Note: the PDK is modified. The flow below ran on ASAP7 with modified .lib files, in which the cells' delays, pin capacitances and power were randomly rescaled. The results are therefore not those of the original ASAP7. The other PDK files (.lef, .gds, wire RC) are unchanged.

## src/rtl/occupancy_sensor_conditioner_pkg.sv

```systemverilog
// Shared types and widths for the lighting controller sensor front end.
package lighting_pkg;

    localparam int OCC_STATE_W = 2;
    localparam int AMBIENT_W   = 8;

    typedef enum logic [OCC_STATE_W-1:0] {
        IDLE   = 2'd0,
        ACTIVE = 2'd1,
        HOLD   = 2'd2
    } occ_state_t;

endpackage

```

## src/rtl/occupancy_sensor_conditioner_if.sv

```systemverilog
// Sensor inputs and qualifier outputs between the sensor board and the conditioner.
interface occupancy_sensor_conditioner_if;
    import lighting_pkg::*;

    logic                   pir_raw;
    logic [AMBIENT_W-1:0]   ambient_level;
    logic                   ambient_valid;
    logic                   movement;
    logic                   dark;
    logic [OCC_STATE_W-1:0] occ_state;

    modport master (
        output pir_raw, ambient_level, ambient_valid,
        input  movement, dark, occ_state
    );

    modport slave (
        input  pir_raw, ambient_level, ambient_valid,
        output movement, dark, occ_state
    );

endinterface

```

## src/rtl/occupancy_sensor_conditioner_sensor_debounce.sv

```systemverilog
// Two-flop synchroniser followed by a run-length debouncer on a single asynchronous input.
module sensor_debounce #(
    parameter int CYCLES = 4
) (
    input  logic clk,
    input  logic rst_n,
    input  logic din,
    output logic dout
);

    localparam int CNT_W = (CYCLES > 1) ? $clog2(CYCLES) : 1;
    localparam logic [CNT_W-1:0] CNT_LAST = CNT_W'(CYCLES - 1);

    logic [1:0]       sync;
    logic             clean_q;
    logic [CNT_W-1:0] cnt;
    logic             differ;
    logic             commit;

    assign differ = sync[1] ^ clean_q;
    assign commit = differ && (cnt == CNT_LAST);
    // dout is the level being committed on the coming edge, so a consumer
    // registering it changes state on the same edge as the debounced level.
    assign dout   = commit ? sync[1] : clean_q;

    always_ff @(posedge clk) begin
        if (!rst_n) begin
            sync    <= '0;
            clean_q <= 1'b0;
            cnt     <= '0;
        end else begin
            sync    <= {sync[0], din};
            clean_q <= dout;
            cnt     <= (differ && !commit) ? cnt + CNT_W'(1) : '0;
        end
    end

endmodule

```

## src/rtl/occupancy_sensor_conditioner.sv

```systemverilog
// Sensor front end: debounced PIR with occupancy hold timer, and hysteretic
// N-sample confirmed darkness qualifier.
module occupancy_sensor_conditioner
    import lighting_pkg::*;
#(
    parameter int                   DEBOUNCE_CYCLES = 4,
    parameter int                   HOLD_CYCLES     = 1000,
    parameter logic [AMBIENT_W-1:0] DARK_ON_LEVEL   = 8'd60,
    parameter logic [AMBIENT_W-1:0] DARK_OFF_LEVEL  = 8'd90,
    parameter int                   CONFIRM_SAMPLES = 3
) (
    input logic clk,
    input logic rst_n,
    occupancy_sensor_conditioner_if.slave bus
);

    localparam int HOLD_W = (HOLD_CYCLES > 1) ? $clog2(HOLD_CYCLES) : 1;
    localparam int CONF_W = $clog2(CONFIRM_SAMPLES + 1);
    localparam logic [HOLD_W-1:0] HOLD_LOAD = HOLD_W'(HOLD_CYCLES - 1);
    localparam logic [CONF_W-1:0] CONF_LAST = CONF_W'(CONFIRM_SAMPLES - 1);
    localparam logic [CONF_W-1:0] CONF_MAX  = CONF_W'(CONFIRM_SAMPLES);

    localparam logic [OCC_STATE_W-1:0] ST_IDLE   = OCC_STATE_W'(IDLE);
    localparam logic [OCC_STATE_W-1:0] ST_ACTIVE = OCC_STATE_W'(ACTIVE);
    localparam logic [OCC_STATE_W-1:0] ST_HOLD   = OCC_STATE_W'(HOLD);

    generate
        if (DARK_OFF_LEVEL <= DARK_ON_LEVEL) begin : g_bad_thresholds
            $error("DARK_OFF_LEVEL must exceed DARK_ON_LEVEL");
        end
    endgenerate

    logic                   pir_clean;
    logic [OCC_STATE_W-1:0] state, state_nxt;
    logic [HOLD_W-1:0]      hold_cnt, hold_nxt;
    logic                   mov_q;
    logic                   dark_q;
    logic [CONF_W-1:0]      conf_cnt;
    logic                   qualify;

    sensor_debounce #(.CYCLES(DEBOUNCE_CYCLES)) u_pir_debounce (
        .clk   (clk),
        .rst_n (rst_n),
        .din   (bus.pir_raw),
        .dout  (pir_clean)
    );

    always_comb begin
        state_nxt = state;
        hold_nxt  = hold_cnt;
        case (state)
            ST_IDLE: begin
                if (pir_clean) state_nxt = ST_ACTIVE;
            end
            ST_ACTIVE: begin
                if (!pir_clean) begin
                    state_nxt = ST_HOLD;
                    hold_nxt  = HOLD_LOAD;
                end
            end
            ST_HOLD: begin
                if (pir_clean) begin
                    state_nxt = ST_ACTIVE;
                    hold_nxt  = '0;
                end else if (hold_cnt == '0) begin
                    state_nxt = ST_IDLE;
                end else begin
                    hold_nxt  = hold_cnt - HOLD_W'(1);
                end
            end
            default: begin
                state_nxt = ST_IDLE;
                hold_nxt  = '0;
            end
        endcase
    end

    // movement is its own flop so the output never sees a state-decode glitch.
    always_ff @(posedge clk) begin
        if (!rst_n) begin
            state    <= ST_IDLE;
            hold_cnt <= '0;
            mov_q    <= 1'b0;
        end else begin
            state    <= state_nxt;
            hold_cnt <= hold_nxt;
            mov_q    <= (state_nxt == ST_ACTIVE) || (state_nxt == ST_HOLD);
        end
    end

    // The qualifying direction flips with dark, giving the hysteresis band.
    always_comb begin
        qualify = dark_q ? (bus.ambient_level > DARK_OFF_LEVEL)
                         : (bus.ambient_level < DARK_ON_LEVEL);
    end

    always_ff @(posedge clk) begin
        if (!rst_n) begin
            dark_q   <= 1'b0;
            conf_cnt <= '0;
        end else if (bus.ambient_valid) begin
            if (!qualify) begin
                conf_cnt <= '0;
            end else if (conf_cnt == CONF_LAST) begin
                dark_q   <= ~dark_q;
                conf_cnt <= '0;
            end else if (conf_cnt != CONF_MAX) begin
                conf_cnt <= conf_cnt + CONF_W'(1);
            end
        end
    end

    assign bus.movement  = mov_q;
    assign bus.dark      = dark_q;
    assign bus.occ_state = state;

endmodule

```

## src/flat_wrapper.sv

```systemverilog
// flat-port wrapper written by rule: the top's interface ports become plain ports
module occupancy_sensor_conditioner_flat import lighting_pkg::*;
#(
    parameter int                   DEBOUNCE_CYCLES = 4,
    parameter int                   HOLD_CYCLES     = 1000,
    parameter logic [AMBIENT_W-1:0] DARK_ON_LEVEL   = 8'd60,
    parameter logic [AMBIENT_W-1:0] DARK_OFF_LEVEL  = 8'd90,
    parameter int                   CONFIRM_SAMPLES = 3
)
  (clk, rst_n, bus_pir_raw, bus_ambient_level, bus_ambient_valid, bus_movement, bus_dark, bus_occ_state);
  occupancy_sensor_conditioner_if bus_i ();
  input logic clk;
  input logic rst_n;
  input wire logic [$bits(bus_i.pir_raw)-1:0] bus_pir_raw;
  input wire logic [$bits(bus_i.ambient_level)-1:0] bus_ambient_level;
  input wire logic [$bits(bus_i.ambient_valid)-1:0] bus_ambient_valid;
  output wire logic [$bits(bus_i.movement)-1:0] bus_movement;
  output wire logic [$bits(bus_i.dark)-1:0] bus_dark;
  output wire logic [$bits(bus_i.occ_state)-1:0] bus_occ_state;
  assign bus_i.pir_raw = bus_pir_raw;
  assign bus_i.ambient_level = bus_ambient_level;
  assign bus_i.ambient_valid = bus_ambient_valid;
  assign bus_movement = bus_i.movement;
  assign bus_dark = bus_i.dark;
  assign bus_occ_state = bus_i.occ_state;
  occupancy_sensor_conditioner #(.DEBOUNCE_CYCLES(DEBOUNCE_CYCLES), .HOLD_CYCLES(HOLD_CYCLES), .DARK_ON_LEVEL(DARK_ON_LEVEL), .DARK_OFF_LEVEL(DARK_OFF_LEVEL), .CONFIRM_SAMPLES(CONFIRM_SAMPLES)) u_core (.clk(clk), .rst_n(rst_n), .bus(bus_i));
endmodule
```

## config.mk

```make
export PLATFORM = asap7
export DESIGN_NAME = occupancy_sensor_conditioner_flat
export DESIGN_NICKNAME = d
export VERILOG_FILES = /design/src/rtl/occupancy_sensor_conditioner_pkg.sv /design/src/rtl/occupancy_sensor_conditioner_if.sv /design/src/rtl/occupancy_sensor_conditioner_sensor_debounce.sv /design/src/rtl/occupancy_sensor_conditioner.sv /design/src/flat_wrapper.sv
export SDC_FILE = /design/constraint.sdc
export NUM_CORES = 1
export LEC_CHECK = 0
export ABC_AREA = 1
export BC_NLDM_LIB_FILES = /design/modified/asap7sc7p5t_AO_RVT_FF_nldm_211120.lib /design/modified/asap7sc7p5t_INVBUF_RVT_FF_nldm_220122.lib /design/modified/asap7sc7p5t_OA_RVT_FF_nldm_211120.lib /design/modified/asap7sc7p5t_SIMPLE_RVT_FF_nldm_211120.lib /design/modified/asap7sc7p5t_SEQ_RVT_FF_nldm_220123.lib
export BUFFER_PORTS_ARGS = -buffer_cell BUFx2_ASAP7_75t_R
export CELL_PAD_IN_SITES_DETAIL_PLACEMENT = 0
export CELL_PAD_IN_SITES_GLOBAL_PLACEMENT = 1
export CORE_MARGIN = 3
export CORE_UTILIZATION = 48
export CORNER = BC
export DETAILED_ROUTE_END_ITERATION = 10
export GPL_TIMING_DRIVEN = 1
export PLACE_DENSITY = 0.85
export SLEW_MARGIN = 10
export SYNTH_ARGS = -nofsm -noshare
export SYNTH_HDL_FRONTEND = slang
export SYNTH_SLANG_ARGS = --single-unit
```

## constraint.sdc

```tcl
# times in ps, capacitances in fF
create_clock -name clk -period 576 [get_ports clk]
set_input_delay 57.6 -clock clk [delete_from_list [all_inputs] [get_ports clk]]
set_output_delay 57.6 -clock clk [all_outputs]
set_load 0.5 [all_outputs]
```

## asap7_excerpts/config.mk

```make
# Excerpt of asap7/config.mk
# A value set with ?= is a default, which the design's own settings replace.
export DONT_USE_CELLS          = *x1p*_ASAP7* *xp*_ASAP7*
export DONT_USE_CELLS          += SDF* ICG*
export PLACE_DENSITY ?= 0.60
export MIN_ROUTING_LAYER       ?= M2
export MIN_CLK_ROUTING_LAYER   ?= M4
export MAX_ROUTING_LAYER       ?= M7
```

## asap7_excerpts/tech.lef

```lef
# Excerpt of asap7/lef/asap7_tech_1x_201209.lef
LAYER M1
  TYPE ROUTING ;
  DIRECTION VERTICAL ;
  PITCH 0.036 ;
  WIDTH 0.018 ;
END M1
LAYER M2
  TYPE ROUTING ;
  DIRECTION HORIZONTAL ;
  WIDTH 0.018 ;
  PITCH 0.045 0.036 ;
END M2
LAYER M3
  TYPE ROUTING ;
  DIRECTION VERTICAL ;
  PITCH 0.036 ;
  WIDTH 0.018 ;
END M3
LAYER M4
  TYPE ROUTING ;
  DIRECTION HORIZONTAL ;
  PITCH 0.048 ;
  WIDTH 0.024 ;
END M4
LAYER M5
  TYPE ROUTING ;
  DIRECTION VERTICAL ;
  PITCH 0.048 ;
  WIDTH 0.024 ;
END M5
LAYER M6
  TYPE ROUTING ;
  DIRECTION HORIZONTAL ;
  PITCH 0.064 ;
  WIDTH 0.032 ;
END M6
LAYER M7
  TYPE ROUTING ;
  DIRECTION VERTICAL ;
  PITCH 0.064 ;
  WIDTH 0.032 ;
  TYPE ROUTING ;
  DIRECTION VERTICAL ;
END M7
# Excerpt of asap7/lef/asap7sc7p5t_28_R_1x_220121a.lef
SITE asap7sc7p5t
  CLASS CORE ;
  SIZE 0.054 BY 0.270 ;
END asap7sc7p5t
```

## asap7_excerpts/setRC.tcl

```tcl
# Excerpt of asap7/setRC.tcl
# Resistance in kohm and capacitance in fF, per um of wire. Final timing uses extracted values instead.
set_layer_rc -layer M2 -resistance 4.62311E-02 -capacitance 1.84542E-01
set_layer_rc -layer M3 -resistance 3.63251E-02 -capacitance 1.53955E-01
set_layer_rc -layer M4 -resistance 2.03083E-02 -capacitance 1.89434E-01
set_layer_rc -layer M5 -resistance 1.93005E-02 -capacitance 1.71593E-01
set_layer_rc -layer M6 -resistance 1.18619E-02 -capacitance 1.76146E-01
set_layer_rc -layer M7 -resistance 1.25311E-02 -capacitance 1.47030E-01
set_wire_rc -signal -resistance 3.23151E-02 -capacitance 1.73323E-01
set_wire_rc -clock -resistance 5.13971E-02 -capacitance 1.44549E-01
```

## asap7_excerpts/modified/cells.lib

```liberty
/* modified .lib (not the original values) */
/* Excerpt of the modified library that the flow read. It holds, for a selection of cell families,
   the type with the most total area after synthesis of run 1. Some cells of the worst setup path
   after layout of run 1 are included. Some of that path's arcs have their delay table, with only
   the index points near the path's slews and loads. Of an arc's conditions, only those that set its
   delay on the path are kept. The other tables are samples, cut to their first index points. All
   files have the units and conditions of the first. Other cells, attributes and tables are omitted.
   */
/* /design/modified/asap7sc7p5t_AO_RVT_FF_nldm_211120.lib (modified) */
library (asap7sc7p5t_AO_RVT_FF_nldm_211120) {
  delay_model : table_lookup;
  capacitive_load_unit (1,ff);
  leakage_power_unit : "1pW";
  time_unit : "1ps";
  voltage_unit : "1V";
  nom_voltage : 0.77;
  lu_table_template (delay_template_7x7_x1) {
    variable_1 : input_net_transition;
    variable_2 : total_output_net_capacitance;
  }
  cell (AOI21x1_ASAP7_75t_R) {
    area : 0.11664;
    leakage_power () {
      value : 41.2042;
    }
    pin (Y) {
      direction : output;
      function : "(!A1 * !B) + (!A2 * !B)";
      max_capacitance : 23.04;
      timing () {
        related_pin : "B";
        timing_sense : negative_unate;
        timing_type : combinational;
        when : "(A1 * !A2)";
        cell_rise (delay_template_7x7_x1) {
          index_1 ("5, 10, 20");
          index_2 ("5.76, 11.52");
          values ( \
            "33.7337, 57.7206", \
            "36.2033, 60.1814", \
            "41.4777, 65.3117" \
          );
        }
      }
    }
    pin (A1) {
      direction : input;
      capacitance : 1.31418;
    }
    pin (A2) {
      direction : input;
      capacitance : 1.15516;
    }
    pin (B) {
      direction : input;
      capacitance : 1.31612;
    }
  }
}
/* /design/modified/asap7sc7p5t_INVBUF_RVT_FF_nldm_220122.lib (modified) */
library (asap7sc7p5t_INVBUF_RVT_FF_nldm_211120) {
  lu_table_template (delay_template_7x7_x1) {
    variable_1 : input_net_transition;
    variable_2 : total_output_net_capacitance;
  }
  cell (BUFx2_ASAP7_75t_R) {
    area : 0.0729;
    leakage_power () {
      value : 43.4893;
    }
    pin (Y) {
      direction : output;
      function : "A";
      max_capacitance : 92.16;
      timing () {
        related_pin : "A";
        timing_sense : positive_unate;
        timing_type : combinational;
        cell_rise (delay_template_7x7_x1) {
          index_1 ("5, 10");
          index_2 ("1.44, 2.88");
          values ( \
            "12.448, 14.6914", \
            "13.9437, 16.1814" \
          );
        }
      }
    }
    pin (A) {
      direction : input;
      capacitance : 0.507797;
    }
  }
  cell (INVx1_ASAP7_75t_R) {
    area : 0.04374;
    leakage_power () {
      value : 19.2436;
    }
    pin (Y) {
      direction : output;
      function : "!A";
      max_capacitance : 46.08;
    }
    pin (A) {
      direction : input;
      capacitance : 0.663205;
    }
  }
  cell (INVx3_ASAP7_75t_R) {
    area : 0.0729;
    pin (Y) {
      direction : output;
      function : "!A";
      max_capacitance : 92.16;
      timing () {
        related_pin : "A";
        timing_sense : negative_unate;
        timing_type : combinational;
        cell_fall (delay_template_7x7_x1) {
          index_1 ("10, 20");
          index_2 ("1.44, 2.88");
          values ( \
            "6.10399, 8.09194", \
            "7.57336, 10.2963" \
          );
        }
      }
    }
    pin (A) {
      direction : input;
      capacitance : 1.90067;
    }
  }
}
/* /design/modified/asap7sc7p5t_OA_RVT_FF_nldm_211120.lib (modified) */
library (asap7sc7p5t_OA_RVT_FF_nldm_211120) {
  lu_table_template (delay_template_7x7_x1) {
    variable_1 : input_net_transition;
    variable_2 : total_output_net_capacitance;
  }
  power_lut_template (power_template_7x7_x1) {
    variable_1 : input_transition_time;
    variable_2 : total_output_net_capacitance;
  }
  cell (OA21x2_ASAP7_75t_R) {
    area : 0.10206;
    pin (Y) {
      direction : output;
      function : "(A1 * B) + (A2 * B)";
      max_capacitance : 92.16;
      timing () {
        related_pin : "A2";
        timing_sense : positive_unate;
        timing_type : combinational;
        cell_fall (delay_template_7x7_x1) {
          index_1 ("40, 80");
          index_2 ("1.44, 2.88");
          values ( \
            "23.6403, 25.9587", \
            "29.8019, 32.2353" \
          );
        }
      }
    }
    pin (A1) {
      direction : input;
      capacitance : 0.698743;
    }
    pin (A2) {
      direction : input;
      capacitance : 0.732794;
    }
    pin (B) {
      direction : input;
      capacitance : 0.719043;
    }
  }
  cell (OAI21x1_ASAP7_75t_R) {
    area : 0.11664;
    leakage_power () {
      value : 55.8605;
    }
    pin (Y) {
      direction : output;
      function : "(!A1 * !A2) + (!B)";
      max_capacitance : 46.08;
      internal_power () {
        related_pin : "B";
        when : "(!A1 * A2)";
        rise_power (power_template_7x7_x1) {
          index_1 ("5, 10, 20");
          index_2 ("0.72, 1.44");
          values ( \
            "0.403498, 0.4113", \
            "0.39415, 0.398858", \
            "0.394262, 0.397835" \
          );
        }
      }
    }
    pin (A1) {
      direction : input;
      capacitance : 1.40031;
    }
    pin (A2) {
      direction : input;
      capacitance : 1.21918;
    }
    pin (B) {
      direction : input;
      capacitance : 1.55815;
    }
  }
}
/* /design/modified/asap7sc7p5t_SIMPLE_RVT_FF_nldm_211120.lib (modified) */
library (asap7sc7p5t_SIMPLE_RVT_FF_nldm_250407) {
  lu_table_template (delay_template_7x7) {
    variable_1 : input_net_transition;
    variable_2 : total_output_net_capacitance;
  }
  power_lut_template (power_template_7x7) {
    variable_1 : input_transition_time;
    variable_2 : total_output_net_capacitance;
  }
  cell (AND2x2_ASAP7_75t_R) {
    area : 0.08748;
    cell_leakage_power : 66.7143;
    leakage_power () {
      value : 66.7143;
    }
    pin (Y) {
      direction : output;
      function : "(A * B)";
      max_capacitance : 92.16;
      timing () {
        related_pin : "A";
        timing_sense : positive_unate;
        timing_type : combinational;
        cell_rise (delay_template_7x7) {
          index_1 ("5, 10, 20");
          index_2 ("1.44, 2.88");
          values ( \
            "22.7227, 26.6135", \
            "24.2394, 28.1265", \
            "26.9461, 30.8538" \
          );
        }
      }
    }
    pin (A) {
      direction : input;
      capacitance : 0.51463;
    }
    pin (B) {
      direction : input;
      capacitance : 0.52508;
    }
  }
  cell (NAND2x1_ASAP7_75t_R) {
    area : 0.08748;
    cell_leakage_power : 70.1019;
    leakage_power () {
      value : 70.1019;
    }
    pin (Y) {
      direction : output;
      function : "(!A) + (!B)";
      max_capacitance : 46.08;
    }
    pin (A) {
      direction : input;
      capacitance : 0.949502;
    }
    pin (B) {
      direction : input;
      capacitance : 0.950884;
    }
  }
  cell (NAND2x2_ASAP7_75t_R) {
    area : 0.1458;
    pin (Y) {
      direction : output;
      function : "(!A) + (!B)";
      max_capacitance : 92.16;
      timing () {
        related_pin : "B";
        timing_sense : negative_unate;
        timing_type : combinational;
        cell_rise (delay_template_7x7) {
          index_1 ("20, 40, 80");
          index_2 ("11.52, 23.04");
          values ( \
            "32.2944, 51.9868", \
            "41.0938, 60.8817", \
            "54.9192, 78.5281" \
          );
        }
      }
    }
    pin (A) {
      direction : input;
      capacitance : 1.8472;
    }
    pin (B) {
      direction : input;
      capacitance : 1.95515;
    }
  }
  cell (NOR2x1_ASAP7_75t_R) {
    area : 0.08748;
    cell_leakage_power : 42.2031;
    leakage_power () {
      value : 42.2031;
    }
    pin (Y) {
      direction : output;
      function : "(!A * !B)";
      max_capacitance : 46.08;
      internal_power () {
        related_pin : "B";
        rise_power (power_template_7x7) {
          index_1 ("5, 10");
          index_2 ("0.72, 1.44");
          values ( \
            "0.646882, 0.661832", \
            "0.630261, 0.642659" \
          );
        }
      }
    }
    pin (A) {
      direction : input;
      capacitance : 1.40538;
    }
    pin (B) {
      direction : input;
      capacitance : 1.42441;
    }
  }
  cell (NOR2x2_ASAP7_75t_R) {
    area : 0.1458;
    pin (Y) {
      direction : output;
      function : "(!A * !B)";
      max_capacitance : 92.16;
      timing () {
        related_pin : "A";
        timing_sense : negative_unate;
        timing_type : combinational;
        cell_fall (delay_template_7x7) {
          index_1 ("10, 20, 40, 80");
          index_2 ("1.44, 2.88");
          values ( \
            "8.19326, 9.95656", \
            "10.3941, 12.6294", \
            "13.3642, 16.3042", \
            "17.3985, 21.1961" \
          );
        }
      }
    }
    pin (A) {
      direction : input;
      capacitance : 2.71972;
    }
    pin (B) {
      direction : input;
      capacitance : 2.87229;
    }
  }
  cell (OR2x2_ASAP7_75t_R) {
    area : 0.08748;
    cell_leakage_power : 92.9151;
    leakage_power () {
      value : 92.9151;
    }
    pin (Y) {
      direction : output;
      function : "(A) + (B)";
      max_capacitance : 92.16;
      timing () {
        related_pin : "A";
        timing_sense : positive_unate;
        timing_type : combinational;
        cell_rise (delay_template_7x7) {
          index_1 ("5, 10");
          index_2 ("1.44, 2.88, 5.76");
          values ( \
            "22.8539, 26.6224, 33.2658", \
            "25.351, 29.1098, 35.7654" \
          );
        }
      }
    }
    pin (A) {
      direction : input;
      capacitance : 0.671719;
    }
    pin (B) {
      direction : input;
      capacitance : 0.669289;
    }
  }
  cell (XOR2x2_ASAP7_75t_R) {
    area : 0.16038;
    cell_leakage_power : 77.2828;
    leakage_power () {
      value : 77.2828;
    }
    pin (Y) {
      direction : output;
      function : "(A * !B) + (!A * B)";
      max_capacitance : 92.16;
      timing () {
        related_pin : "A";
        timing_sense : non_unate;
        timing_type : combinational;
        cell_rise (delay_template_7x7) {
          index_1 ("5, 10, 20");
          index_2 ("1.44, 2.88");
          values ( \
            "23.4709, 26.0977", \
            "24.9618, 27.5928", \
            "27.5547, 30.1879" \
          );
        }
      }
    }
    pin (A) {
      direction : input;
      capacitance : 0.85641;
    }
    pin (B) {
      direction : input;
      capacitance : 0.930296;
    }
  }
}
/* /design/modified/asap7sc7p5t_SEQ_RVT_FF_nldm_220123.lib (modified) */
library (asap7sc7p5t_SEQ_RVT_FF_nldm_220123) {
  lu_table_template (delay_template_7x7) {
    variable_1 : input_net_transition;
    variable_2 : total_output_net_capacitance;
  }
  power_lut_template (passive_power_template_7x1) {
    variable_1 : input_transition_time;
  }
  cell (DFFHQNx1_ASAP7_75t_R) {
    area : 0.2916;
    leakage_power () {
      value : 105.489;
    }
    pin (QN) {
      direction : output;
      function : "IQN";
      max_capacitance : 46.08;
      timing () {
        related_pin : "CLK";
        timing_sense : non_unate;
        timing_type : rising_edge;
        cell_fall (delay_template_7x7) {
          index_1 ("10, 20, 40");
          index_2 ("1.44, 2.88, 5.76");
          values ( \
            "58.2147, 67.2282, 81.0482", \
            "62.4516, 71.4556, 85.2802", \
            "68.5687, 77.5707, 91.3949" \
          );
        }
      }
    }
    pin (CLK) {
      direction : input;
      capacitance : 0.673393;
      internal_power () {
        when : "(!D * !QN)";
        fall_power (passive_power_template_7x1) {
          index_1 ("5, 10, 20");
          values ( \
            "1.01461, 1.00642, 0.999135" \
          );
        }
      }
    }
    pin (D) {
      direction : input;
      capacitance : 0.801542;
    }
    ff (IQN,IQNN) {
      clocked_on : "CLK";
      next_state : "!D";
    }
  }
}
```

(results with the modified .lib)
After elaboration in Yosys (flattened, before gate mapping)
Cells that the tools add are included.

operators by class
  shift operators = 0
  $add $sub $neg = 3
  $mul = 0
  reductions and logical operators = 10
  equality and inequality tests = 10
  multiplexer cells = 14
  div/mod/pow operators = 0
  bitwise operators = 3
  $lt $le $gt $ge = 2

operators by type and width
  cell                                                                              number
  10-bit two-way mux                                                                3
  10-bit case mux with 3 select lines                                               1
  2-bit two-way mux                                                                 7
  10-bit logical NOT                                                                1
  10-bit by 1-bit subtractor with 10-bit output (second input constant)             1
  2-bit == test (second input constant)                                             4
  8-bit by 7-bit greater-than comparator with 1-bit output (second input constant)  1
  8-bit by 6-bit less-than comparator with 1-bit output (second input constant)     1
  2-bit case mux with 3 select lines                                                1
  3-bit AND reduction                                                               2
  2-bit by 1-bit adder with 2-bit output (second input constant)                    2
  2-bit by 1-bit == test with 1-bit output (second input constant)                  2
  2-bit != test (second input constant)                                             2
  2-bit AND reduction                                                               2
  3-bit by 2-bit != test with 1-bit output (second input constant)                  1
  3-bit != test (second input constant)                                             1
  1-bit logical AND                                                                 2
  2-bit logical NOT                                                                 1
  1-bit two-way mux                                                                 2
  1-bit NOT                                                                         2
  1-bit logical NOT                                                                 1
  1-bit logical OR                                                                  1
  1-bit XOR                                                                         1

storage, ports and cells
  latch bits = 0
  bits in registers = 21
  memories = 0
  memory bits (read-only) = 0
  memory bits (writable) = 0
  bits of input ports = 12

Depth between registers and ports, before layout
Gate-level depths: netlist of run 1.

  depth in word-level cells = 7
  gate-level depth with buffers = 9
  depth with buffers taken out = 9

Modules after synthesis
Synthesis of run 1 repeated with hierarchy kept, for this count alone.

second synthesis, totals
  cells, all modules = 184
  area, all modules = 22.220 um^2

by module, submodules not included
  module                        times used  cells each  area an instance (um^2)  sequential area each (um^2)
  occupancy_sensor_conditioner  1           160         18.560                   4.666
  sensor_debounce               1           24          3.660                    1.458

Least setup slack after synthesis of run 1
Ideal clock, no wire load.

  path type = reg2reg
  start point = register u_core.u_pir_debounce.cnt[0]
  end point = register u_core.hold_cnt[8]
  setup time = 16.5 ps
  stages on the path, launching flop included = 10
  data arrival time = 256.0 ps
  data required time = 559.5 ps
  setup slack = 303.5 ps
  path buffers = 0
  cells stage by stage = DFFHQNx1 > OA21x2 > AOI21x1 > INVx4 > NAND2x2 > INVx8 > NAND2x2 > INVx3 > NOR2x2 > NOR2x2

on the way
  cells in the longest elaborated chain, start to end = 5
  elaborated cells on any way between the ends = 8
  classes of those cells = eq/ne (3); mux (3); reduce/logical (2)

ends and longest elaborated chain
  item                                                                                         RTL line                                            source
  from (decl)                                                                                  occupancy_sensor_conditioner_sensor_debounce.sv:16  logic [CNT_W-1:0] cnt;
  from (signal assigned)                                                                       occupancy_sensor_conditioner_sensor_debounce.sv:34  cnt <= (differ && !commit) ? cnt + CNT_W'(1) : '0;
  2-bit == test *                                                                              occupancy_sensor_conditioner_sensor_debounce.sv:21  assign commit = differ && (cnt == CNT_LAST);
  1-bit logical AND *                                                                          occupancy_sensor_conditioner_sensor_debounce.sv:21
  1-bit two-way mux *                                                                          occupancy_sensor_conditioner_sensor_debounce.sv:24  assign dout = commit ? sync[1] : clean_q;
  3-bit by 2-bit != test with 1-bit output (no line) (tied with other cells)                   --
  3-bit AND reduction (no line) / 10-bit case mux with 3 select lines (equally long branches)  --
  to (signal assigned)                                                                         occupancy_sensor_conditioner.sv:86                  hold_cnt <= hold_nxt;
  to (decl)                                                                                    occupancy_sensor_conditioner.sv:35                  logic [HOLD_W-1:0] hold_cnt, hold_nxt;

Every way passes the cells marked *; elsewhere a longest branch is shown, timed or not.
A chain may end at the register's enable or synchronous reset.

Worst setup path after layout of run 1
Ends and elaborated chain as after synthesis.

Cells and area after synthesis of run 1, for the excerpt's cell types
cells by type
  cell              number  area of all instances (um^2)
  DFFHQNx1          21      6.124
  OAI21x1           24      2.799
  NOR2x1            31      2.712
  INVx1             30      1.312
  NAND2x1           11      0.962
  XOR2x2            6       0.962
  AOI21x1           7       0.816
  NAND2x2           4       0.583
  AND2x2            4       0.350
  OA21x2            3       0.306
  NOR2x2            2       0.292
  BUFx2             3       0.219
  OR2x2             1       0.087
  INVx3             1       0.073
  other types (11)  15      2.085
  total             163     19.683

Cell delays on the worst setup path of the routed design of run 1
With extracted wires. A load is pins plus wire; the timer also models wire resistance, so a delay can differ from the table's value at that load.

launch
  path type = reg2reg
  launch clock arrival = 37.0 ps

arcs
  cell      arc        transitions   input wire delay (ps)  input transition (ps)  fanout  load (fF)  arc delay (ps)  arrival at the output (ps)
  DFFHQNx1  CLK to QN  rise to fall  0.0                    35.9                   4       4.17       82.3            119.3
  OA21x2    A2 to Y    fall to fall  0.3                    50.0                   1       1.40       25.1            144.7
  AOI21x1   B to Y     fall to rise  0.1                    8.4                    6       9.75       51.4            196.2
  INVx4     A to Y     rise to fall  1.0                    104.6                  3       4.66       18.8            215.9
  NAND2x2   B to Y     fall to rise  0.3                    29.2                   7       14.26      39.9            256.1
  INVx8     A to Y     rise to fall  2.3                    66.2                   5       9.06       16.3            274.7
  NAND2x2   A to Y     fall to rise  0.5                    23.9                   1       1.91       17.8            292.9
  INVx3     A to Y     rise to fall  0.1                    18.5                   1       2.86       9.8             302.8
  NOR2x2    A to Y     fall to rise  0.3                    11.9                   1       2.81       9.8             312.9
  NOR2x2    A to Y     rise to fall  0.3                    22.5                   1       0.95       10.0            323.2

end of the path
  data arrival time = 323.3 ps
  data required time = 613.1 ps
  setup slack = 289.8 ps

(results with the modified .lib)
==> results_dict.tcl, run 1 <==
set metrics [dict create \
    ctsResizeCount 0 \
    wirelength_microns 293 \
    cts_tree "done" \
    finalCritPeriodShare_pct 49.7 \
    skew_ps 4.80 \
    dp_hpwl_microns 246 \
    hold_viol_final 0 \
    max-clock-path-buffers 2 \
    clkPwrFrac_pct 28.5 \
    start_util_pct 52.0 \
    max-vdd-ir-drop_mv 1.44 \
    critical_path_arrival_ps 323 \
    grt_max_degree 18 \
    final_nets 191 \
    cp-endpoint "u_core.hold_cnt[8]" \
    core_region_area_sq_um 37.8 \
    numCtsBuffers 3 \
    min_period_ps 286 \
    route.detailed.wl_per_inst_microns 1.32 \
    ios 16 \
    fin_setup_tns_ps 0 \
    dieWidth_microns 12.4 \
    drtIter0Drc 8 \
    p_comb_share_pct 6.5 \
    syn_inst 163 \
    syn_area_sq_um 19.7 \
    intPower_mw 0.0915 \
    place.gp.congestion 0.478 \
    power_leakage_nw 9.53 \
    synth_seq_area_share_pct 31.1 \
    r2r_slack_ps 290 \
    switching_share_pct 23.2 \
    worstSkewPairLatency_ps 38 \
    reg2reg_depth 9 \
    crit_type "register to register" \
    path_depth 9 \
    hp-class "primary input to register" \
    cp.required_ps 613 \
    rows 22 \
    via_per_inst 5.44 \
    critPathMaxFanout 7 \
    worstPathCellList "OA21x2 -> AOI21x1 -> INVx4 -> NAND2x2 -> INVx8 -> NAND2x2 -> INVx3 -> NOR2x2 -> NOR2x2" \
    syn_nets 175 \
    syn_area_per_cell_sq_um 0.121 \
    port_buffers 15 \
    grt_pass1_wl_microns 503 \
    crit_buf_inv 3 \
    power.switching_mw 0.0276 \
    finalInstanceArea_sq_um 22.0 \
    critPathLaunchType "register" \
    synth_seq_cells 21 \
    clk_pin_slew_ps 36 \
    slowest_stage "DFFHQNx1" \
    syn2layout_area_growth_pct 11.7 \
    powerDensity_mw_per_mm2 5420 \
    critPathTopFamily "flip-flops" \
    first_global_vias 1173 \
    synthTopCellsByArea "DFFHQNx1, OAI21x1, NOR2x1, INVx1, NAND2x1" \
    cp-end-kind "register" \
    numClockSinks 21 \
    r2r-start "u_core.u_pir_debounce.cnt[0]" \
    worst_pin_slew_ps 105 \
    maxSlewHeadroom_pct 67.3 \
    dieArea_sq_um 154 \
    ys_warn_count 1 \
    seqPwrFrac_pct 65.0 \
    overflow 0 \
    first_pass_iters 2 \
    root_buffer "BUFx2" \
    worst_r2r_endpoint "u_core.hold_cnt[8]" \
    antenna_left 0 \
    yosysUniqueCellTypes 25 \
    timing.fmax_mhz 3490 \
    die_y_microns 12.4 \
    placed_cell_area_sq_um 21.7 \
    num_vias 1207 \
    run_status "completed" \
    max_stage_delay_ps 82 \
    n_antenna_cell 0 \
    synth.top_cell.area_share_pct 31.1 \
    postCtsSetupRepairBufs 0 \
    holdBufCountCts 0 \
    setup_violations 0 \
    synth_top_cell_by_area "DFFHQNx1" \
    drive_gt1_share_pct 25.8 \
    crit_start "u_core.u_pir_debounce.cnt[0]" \
    h-tree-depth 1 \
    grt_util_all_layers_pct 2.51 \
    cap_violations 0 \
    slew_viol_final 0 \
    drc_errors 0 \
    rsz0062_at_grt "false" \
]
[layout make-up]
| type | count | area [sq um] |
|---|---|---|
| fill | 216 | 15.9 |
| multi-input combinational | 103 | 11.4 |
| sequential | 21 | 6.12 |
| inverter | 35 | 1.74 |
| tap | 44 | 1.28 |
| timing repair buffer | 15 | 1.09 |
| clock buffer | 3 | 0.219 |
| clock inverter | 1 | 0.102 |
[flip-flops by register name (all words and copies together) (netlist names)]
| signal | flops |
|---|---|
| u_core.u_pir_debounce.clean_q | 1 |
| u_core.bus.dark | 1 |
| u_core.hold_cnt | 10 |
| u_core.u_pir_debounce.cnt | 2 |
| u_core.u_pir_debounce.sync | 2 |
| u_core.bus.occ_state | 2 |
| u_core.bus.movement | 1 |
| u_core.conf_cnt | 2 |
[cells in the final DEF, fill, tap and decap left out, drive strengths merged, types with 2 or more instances in the layout]
cell    count
XOR2        6
AND3        2
AOI21       7
INV        36
DFFHQN     21
OAI21      24
NAND3       2
NAND2      15
OAI22       2
NOR3        2
AND2        4
BUF        18
NOR2       33
OA21        3
[logic make-up (layout without fill, tap and decap cells)]
family | after synthesis | count (layout) | synth area share, %
xor+xnor | 6 | 6 | 4.89
compound gates | 37 | 37 | 22.5
flops | 21 | 21 | 31.1
buf+inv | 39 | 54 | 10.8
simple gates | 60 | 60 | 30.7
[power by group through the flow]
stage	clock, mW	combinational [mW]	sequential (mW)
floorplan	0	0.00559	0.0803
global placement	0	0.00772	0.0803
detailed placement	0	0.00784	0.0804
CTS	0.0346	0.00784	0.0774
global route	0.0358	0.00820	0.0775
finish	0.0339	0.00778	0.0774
[synth_stat cells, drive strengths merged]
cell type and n:
OR2 1, NAND3 2, OAI21 24, NOR2 33, DFFHQN 21, OA31 1
OA21 3, XOR2 6, AND2 4, AND3 2, AOI21 7, OAI22 2
INV 35, AND4 1, NOR3 2, BUF 4, NAND2 15
[worst min path at each step]
stage / startpoint / end / slack (ps) / cells past startpoint
floorplan: u_core.u_pir_debounce.sync[0] / u_core.u_pir_debounce.sync[1] / 50 / 1
global placement: u_core.u_pir_debounce.sync[0] / u_core.u_pir_debounce.sync[1] / 51 / 1
detailed placement: u_core.u_pir_debounce.sync[0] / u_core.u_pir_debounce.sync[1] / 51 / 1
CTS: bus_pir_raw / u_core.u_pir_debounce.sync[0] / 28 / 2
global route: bus_pir_raw / u_core.u_pir_debounce.sync[0] / 26 / 2
finish: bus_pir_raw / u_core.u_pir_debounce.sync[0] / 28 / 2
[layer usage]
metal	vias up	routed length, microns	track usage, %
M6	0	0	0
M2	638	115	5.24
M4	4	47	2.20
M7	-	0	0
M1	526	-	-
M3	39	120	4.18
M5	0	8	0.851
[through the flow]
step | utilization, % | setup WS (ps) | cells | power (mW) | hold slack (ps)
floorplan | - | 303 | 163 | 0.0859 | 50.4
global placement | 57.2 | 290 | 218 | 0.0881 | 50.8
detailed placement | 57.2 | 288 | 218 | 0.0882 | 50.8
CTS | 58.1 | 291 | 222 | 0.120 | 27.6
global route | 58.1 | 279 | 222 | 0.121 | 26.4
finish | 58.1 | 290 | 222 | 0.119 | 27.6
(Power assumes the default switching activity.)
==> run 2, diff against run 1 <==
--- a/config.mk
+++ b/config.mk
@@ -11,11 +11,11 @@
 export CELL_PAD_IN_SITES_DETAIL_PLACEMENT = 0
 export CELL_PAD_IN_SITES_GLOBAL_PLACEMENT = 1
 export CORE_MARGIN = 3
-export CORE_UTILIZATION = 48
+export CORE_UTILIZATION = 46
 export CORNER = BC
 export DETAILED_ROUTE_END_ITERATION = 10
 export GPL_TIMING_DRIVEN = 1
-export PLACE_DENSITY = 0.85
+export PLACE_DENSITY = 0.82
 export SLEW_MARGIN = 10
 export SYNTH_ARGS = -nofsm -noshare
 export SYNTH_HDL_FRONTEND = slang
==> constraint.sdc (replaced) <==
# times in ps, capacitances in fF
create_clock -name clk -period 298 [get_ports clk]
set_input_delay 29.8 -clock clk [delete_from_list [all_inputs] [get_ports clk]]
set_output_delay 29.8 -clock clk [all_outputs]
set_load 0.5 [all_outputs]
(results with the modified .lib)
==> run 2 against run 1 <==
Net effect:
- combinational power is 98% higher
- hold slack worse by 26 ps
- global-route usage hardly changed
- sequential share of layout area is 0.42 points lower
- sequential power is 94% higher
- clock skew is 1.7 ps lower
- clock-buffer cell count stayed put
- critical path depth is 1 lower
- via count is 0.41% higher
- largest power group unchanged
==> results_dict.tcl, run 2 (synthesis results as in run 1) <==
set metrics [dict create \
    start_util_pct 48.9 \
    final_nets 194 \
    critical_path_arrival_ps 313 \
    grt_max_degree 18 \
    r2r-start "u_core.hold_cnt[0]" \
    die_y_microns 12.5 \
    largest-register "u_core.hold_cnt" \
    maxSlewHeadroom_pct 74.1 \
    layout_common_cells "NOR2x1, INVx1, OAI21x1, DFFHQNx1, BUFx2" \
    cts_tree "done" \
    numClockSinks 21 \
    timing.fmax_mhz 3630 \
    layout_setup_ws_ps 22.7 \
    route.detailed.wl_per_inst_microns 1.35 \
    dieArea_sq_um 157 \
    num_vias 1212 \
    final_common_cell "NOR2x1" \
    first_global_vias 1228 \
    ctsResizeCount 0 \
    cp-end-kind "register" \
    postCtsSetupRepairBufs 0 \
    max-clock-path-buffers 2 \
    critPathMaxFanout 8 \
    hold_viol_final 0 \
    max-vdd-ir-drop_mv 2.93 \
    fill_cells 241 \
    port_buffers 15 \
    min_to "u_core.conf_cnt[0]" \
    largest_register_ffs 10 \
    drive_gt1_share_pct 27.1 \
    clk_pin_slew_ps 33 \
    n_antenna_cell 0 \
    grt_util_all_layers_pct 2.51 \
    core_region_area_sq_um 40.2 \
    h-tree-depth 1 \
    overflow 0 \
    wirelength_microns 307 \
    r2r_slack_ps 23 \
    ios 16 \
    cap_violations 0 \
    via_per_inst 5.34 \
    worst_pin_slew_ps 82.7 \
    place.gp.congestion 0.483 \
    rows 23 \
    drtIter0Drc 8 \
    run_status "completed" \
    critPathLaunchType "register" \
    dieWidth_microns 12.5 \
    numCtsBuffers 3 \
    setup_violations 0 \
    syn2layout_area_growth_pct 13.4 \
    grt_pass1_wl_microns 539 \
    hp-class "primary input to register" \
    power_leakage_nw 9.68 \
    cp.required_ps 335 \
    antenna_left 0 \
    reg2reg_depth 8 \
    powerDensity_mw_per_mm2 10200 \
    hp-start "bus_ambient_valid" \
    min_period_ps 275 \
    fin_setup_tns_ps 0 \
    rsz0062_at_grt "false" \
    first_pass_iters 2 \
    finalCritPeriodShare_pct 92.4 \
    holdPathStages 2 \
    drc_errors 0 \
    crit_type "register to register" \
    worst_r2r_endpoint "u_core.hold_cnt[9]" \
    slew_viol_final 0 \
    root_buffer "BUFx2" \
    post-place-ws_ps 14.6 \
    worstSkewPairLatency_ps 37 \
    dp_hpwl_microns 254 \
    skew_ps 3.06 \
]
-- run 2: power breakdown --
| group | switching [mW] | leakage [nW] | total, mW | internal, mW |
|---|---|---|---|---|
| clock | 0.0424 | 0.0941 | 0.0625 | 0.0201 |
| sequential | 0.00122 | 2.42 | 0.150 | 0.148 |
| combinational | 0.00869 | 7.17 | 0.0154 | 0.00672 |
| total | 0.0523 | 9.68 | 0.227 | 0.175 |
-- run 2: worst max path at each step --
stage | startpoint | end | slack (ps)
finish | u_core.hold_cnt[0] | u_core.hold_cnt[9] | 23
global route | u_core.hold_cnt[0] | u_core.hold_cnt[6] | 10
CTS | u_core.hold_cnt[0] | u_core.hold_cnt[9] | 22
detailed placement | u_core.hold_cnt[0] | u_core.hold_cnt[7] | 15
global placement | u_core.hold_cnt[0] | u_core.hold_cnt[6] | 22
floorplan | u_core.u_pir_debounce.cnt[0] | u_core.hold_cnt[8] | 25
-- run 2: per-layer routing --
metal,vias up,GRT usage [%],wire (microns)
M1,532,-,-
M3,37,4.32,131
M7,-,0,0
M2,633,5.27,128
M5,0,1.08,14
M6,0,0,0
M4,10,1.68,32
-- run 2: area by class of cell --
cell class	count	area, sq um	share of cell area (%)
clock buffer	3	0.219	0.980
clock inverter	1	0.0729	0.327
inverter	35	1.74	7.77
multi-input combinational	103	11.4	51.2
sequential	21	6.12	27.4
tap	46	1.34	6.01
timing repair buffer	18	1.40	6.27
-- run 2: worst max-delay path, stage by stage (launching register included) --
cell and delay [ps]:
DFFHQNx1 79, NAND2x2 32, NOR3x1 29, NAND3x2 31
NOR2x1 22, NAND2x1 19, OAI21x1 32, NOR2x1 17
NOR2x1 11
-- run 2: per-stage QoR --
| stage | total power [mW] | utilization (%) | cell area [sq um] | cells | hold slack [ps] |
|---|---|---|---|---|---|
| 2_1_floorplan | 0.166 | - | 19.7 | 163 | 33.9 |
| 3_3_place_gp | 0.170 | 54.6 | 22.0 | 222 | 45.9 |
| 3_5_place_dp | 0.171 | 54.6 | 22.0 | 222 | 46.2 |
| 4_1_cts | 0.228 | 55.3 | 22.2 | 226 | 0.657 |
| 5_1_grt | 0.232 | 55.5 | 22.3 | 227 | 1.96 |
| 6_report | 0.227 | 55.5 | 22.3 | 227 | 2.00 |
-- run 2: repair_timing --
action	4_1_cts	5_1_grt
hold endpoints to repair	0	1
endpoints found under the setup margin	0	0
hold buffers	0	1
==> run 3, diff against run 2 <==
--- a/config.mk
+++ b/config.mk
@@ -15,7 +15,7 @@
 export CORNER = BC
 export DETAILED_ROUTE_END_ITERATION = 10
 export GPL_TIMING_DRIVEN = 1
-export PLACE_DENSITY = 0.82
+export PLACE_DENSITY = 0.79
 export SLEW_MARGIN = 10
 export SYNTH_ARGS = -nofsm -noshare
 export SYNTH_HDL_FRONTEND = slang
(results with the modified .lib)
==> run 3 against run 2 <==
Net effect:
- clock skew is 0.54 ps higher
- final area rose by 0.85%
- utilization rose by 0.47 points
- fmax rose by 4.4%
- cell count up 1.3%
- register-to-register slack gained 12 ps
- hold slack improved by 10 ps
- largest power group unchanged
- critical endpoint unchanged
- sequential share of layout area decreased by 0.23 points
- total power fell by 0.15%
- combinational power is 3% higher
- highest routed layer unchanged
==> results_dict.tcl, run 3 (synthesis results as in run 1) <==
set metrics [dict create \
    timing.fmax_mhz 3790 \
    switching_share_pct 22.8 \
    ctsResizeCount 0 \
    drc_errors 0 \
    dp_hpwl_microns 261 \
    dieArea_sq_um 157 \
    antenna_left 0 \
    h-tree-depth 1 \
    numCtsBuffers 3 \
    worstPathCellList "NAND2x2 -> NOR3x1 -> NAND3x2 -> NOR2x1 -> NAND2x1 -> OAI21x1 -> NOR2x1 -> NOR2x1" \
    first_global_vias 1231 \
    finalPower_mw 0.227 \
    final_nets 197 \
    slew_viol_final 0 \
    maxSlewHeadroom_pct 73.9 \
    critPathTopFamily "simple AND/OR/NAND/NOR gates" \
    cap_violations 0 \
    max-clock-path-buffers 2 \
    place.gp.congestion 0.484 \
    port_buffers 15 \
    dieWidth_microns 12.5 \
    via_per_inst 5.22 \
    clk_pin_slew_ps 33 \
    min_period_ps 264 \
    syn2layout_area_growth_pct 14.4 \
    core_region_area_sq_um 40.2 \
    route.detailed.wl_per_inst_microns 1.34 \
    seqPwrFrac_pct 65.9 \
    drtIter0Drc 13 \
    rsz0062_at_grt "false" \
    cts_tree "done" \
    reg2reg_depth 8 \
    critPathLaunchType "register" \
    cp.required_ps 336 \
    worst_pin_slew_ps 83.5 \
    die_y_microns 12.5 \
    worstSkewPairLatency_ps 37 \
    skew_ps 3.59 \
    r2r_slack_ps 34 \
    power_leakage_nw 9.76 \
    overflow 0 \
    root_buffer "BUFx2" \
    critical_path_arrival_ps 302 \
    ios 16 \
    drive_gt1_share_pct 28.3 \
    n_antenna_cell 0 \
    layout_common_cells "NOR2x1, INVx1, OAI21x1, DFFHQNx1, BUFx2" \
    slowest_stage "DFFHQNx1" \
    max-vdd-ir-drop_mv 2.84 \
    dp_cells 224 \
    start_util_pct 48.9 \
    grt_max_degree 18 \
    crit_buf_inv 0 \
    max_stage_delay_ps 79 \
    worst_r2r_endpoint "u_core.hold_cnt[9]" \
    final_common_cell "NOR2x1" \
    fin_setup_tns_ps 0 \
    grt_pass1_wl_microns 526 \
    cp-end-kind "register" \
    rows 23 \
    p_comb_share_pct 6.9 \
    setup_violations 0 \
    num_vias 1201 \
    largest-register "u_core.hold_cnt" \
    largest_register_ffs 10 \
    powerDensity_mw_per_mm2 10100 \
    clkPwrFrac_pct 27.2 \
    run_status "completed" \
    stdcell_count 230 \
    hp-class "primary input to register" \
    crit_type "register to register" \
    wirelength_microns 308 \
    numClockSinks 21 \
    power.switching_mw 0.0517 \
    first_pass_iters 2 \
    finalCritPeriodShare_pct 88.5 \
    cp-endpoint "u_core.hold_cnt[9]" \
    crit_top_cell "NOR2x1" \
    critPathMaxFanout 8 \
    crit_start "u_core.hold_cnt[0]" \
    r2r-start "u_core.hold_cnt[0]" \
    intPower_mw 0.175 \
    path_depth 8 \
    grt_util_all_layers_pct 2.49 \
    hold_viol_final 0 \
]
-- run 3: worst reg2reg max path, stage delays in order, from the launching register on --
cell      delay, ps
DFFHQNx1         79
NAND2x2          33
NOR3x1           29
NAND3x2          22
NOR2x1           19
NAND2x1          20
OAI21x1          33
NOR2x1           19
NOR2x1           11
-- run 3: area by class of cell --
class                      instances  area, sq um
fill                             226         17.7
multi-input combinational        103         11.4
sequential                        21         6.12
inverter                          35         1.74
timing repair buffer              21         1.59
tap                               46         1.34
clock buffer                       3        0.219
clock inverter                     1       0.0729
-- run 3: worst min-delay path by stage --
stage / start / endpoint / slack, ps / depth (start not counted)
after CTS: bus_pir_raw / u_core.u_pir_debounce.sync[0] / 0.9 / 2
after global routing: bus_ambient_valid / u_core.conf_cnt[0] / 11 / 3
final: bus_ambient_valid / u_core.conf_cnt[0] / 12 / 3
after floorplan: bus_pir_raw / u_core.u_pir_debounce.sync[0] / 34 / 1
after global placement: bus_pir_raw / u_core.u_pir_debounce.sync[0] / 46 / 2
after detailed placement: bus_pir_raw / u_core.u_pir_debounce.sync[0] / 46 / 2
-- run 3: stage by stage --
step	utilization, %	hold WS (ps)	setup WS, ps	area, sq um
4_1_cts	55.6	0.928	32.8	22.4
5_1_grt	55.9	10.8	22.2	22.5
3_3_place_gp	54.9	46.0	33.7	22.1
6_report	55.9	12.4	34.3	22.5
3_5_place_dp	54.9	46.1	27.1	22.1
2_1_floorplan	-	33.9	25.5	19.7
-- run 3: routing by layer --
metal | up-vias | GRT usage [%] | wire length [microns] | share of wire [%]
M3 | 34 | 4.29 | 130 | 42
M2 | 618 | 4.99 | 126 | 41
M4 | 11 | 2.00 | 41 | 13
M7 | - | 0 | 0 | 0
M5 | 0 | 1.00 | 10 | 3.2
M6 | 0 | 0 | 0 | 0
M1 | 538 | - | - | -
-- run 3: repair_timing --
item / in CTS / in global routing
setup buffers: 0 / 0
setup endpoints to repair: 0 / 0
hold buffers: 0 / 2
hold endpoints to repair: 0 / 2
-- run 3: power by group through the flow --
stage | sequential [mW] | clock, mW | combinational [mW]
finish | 0.150 | 0.0618 | 0.0158
global route | 0.150 | 0.0657 | 0.0165
CTS | 0.150 | 0.0625 | 0.0153
detailed placement | 0.155 | 0 | 0.0153
global placement | 0.155 | 0 | 0.0150
floorplan | 0.155 | 0 | 0.0108
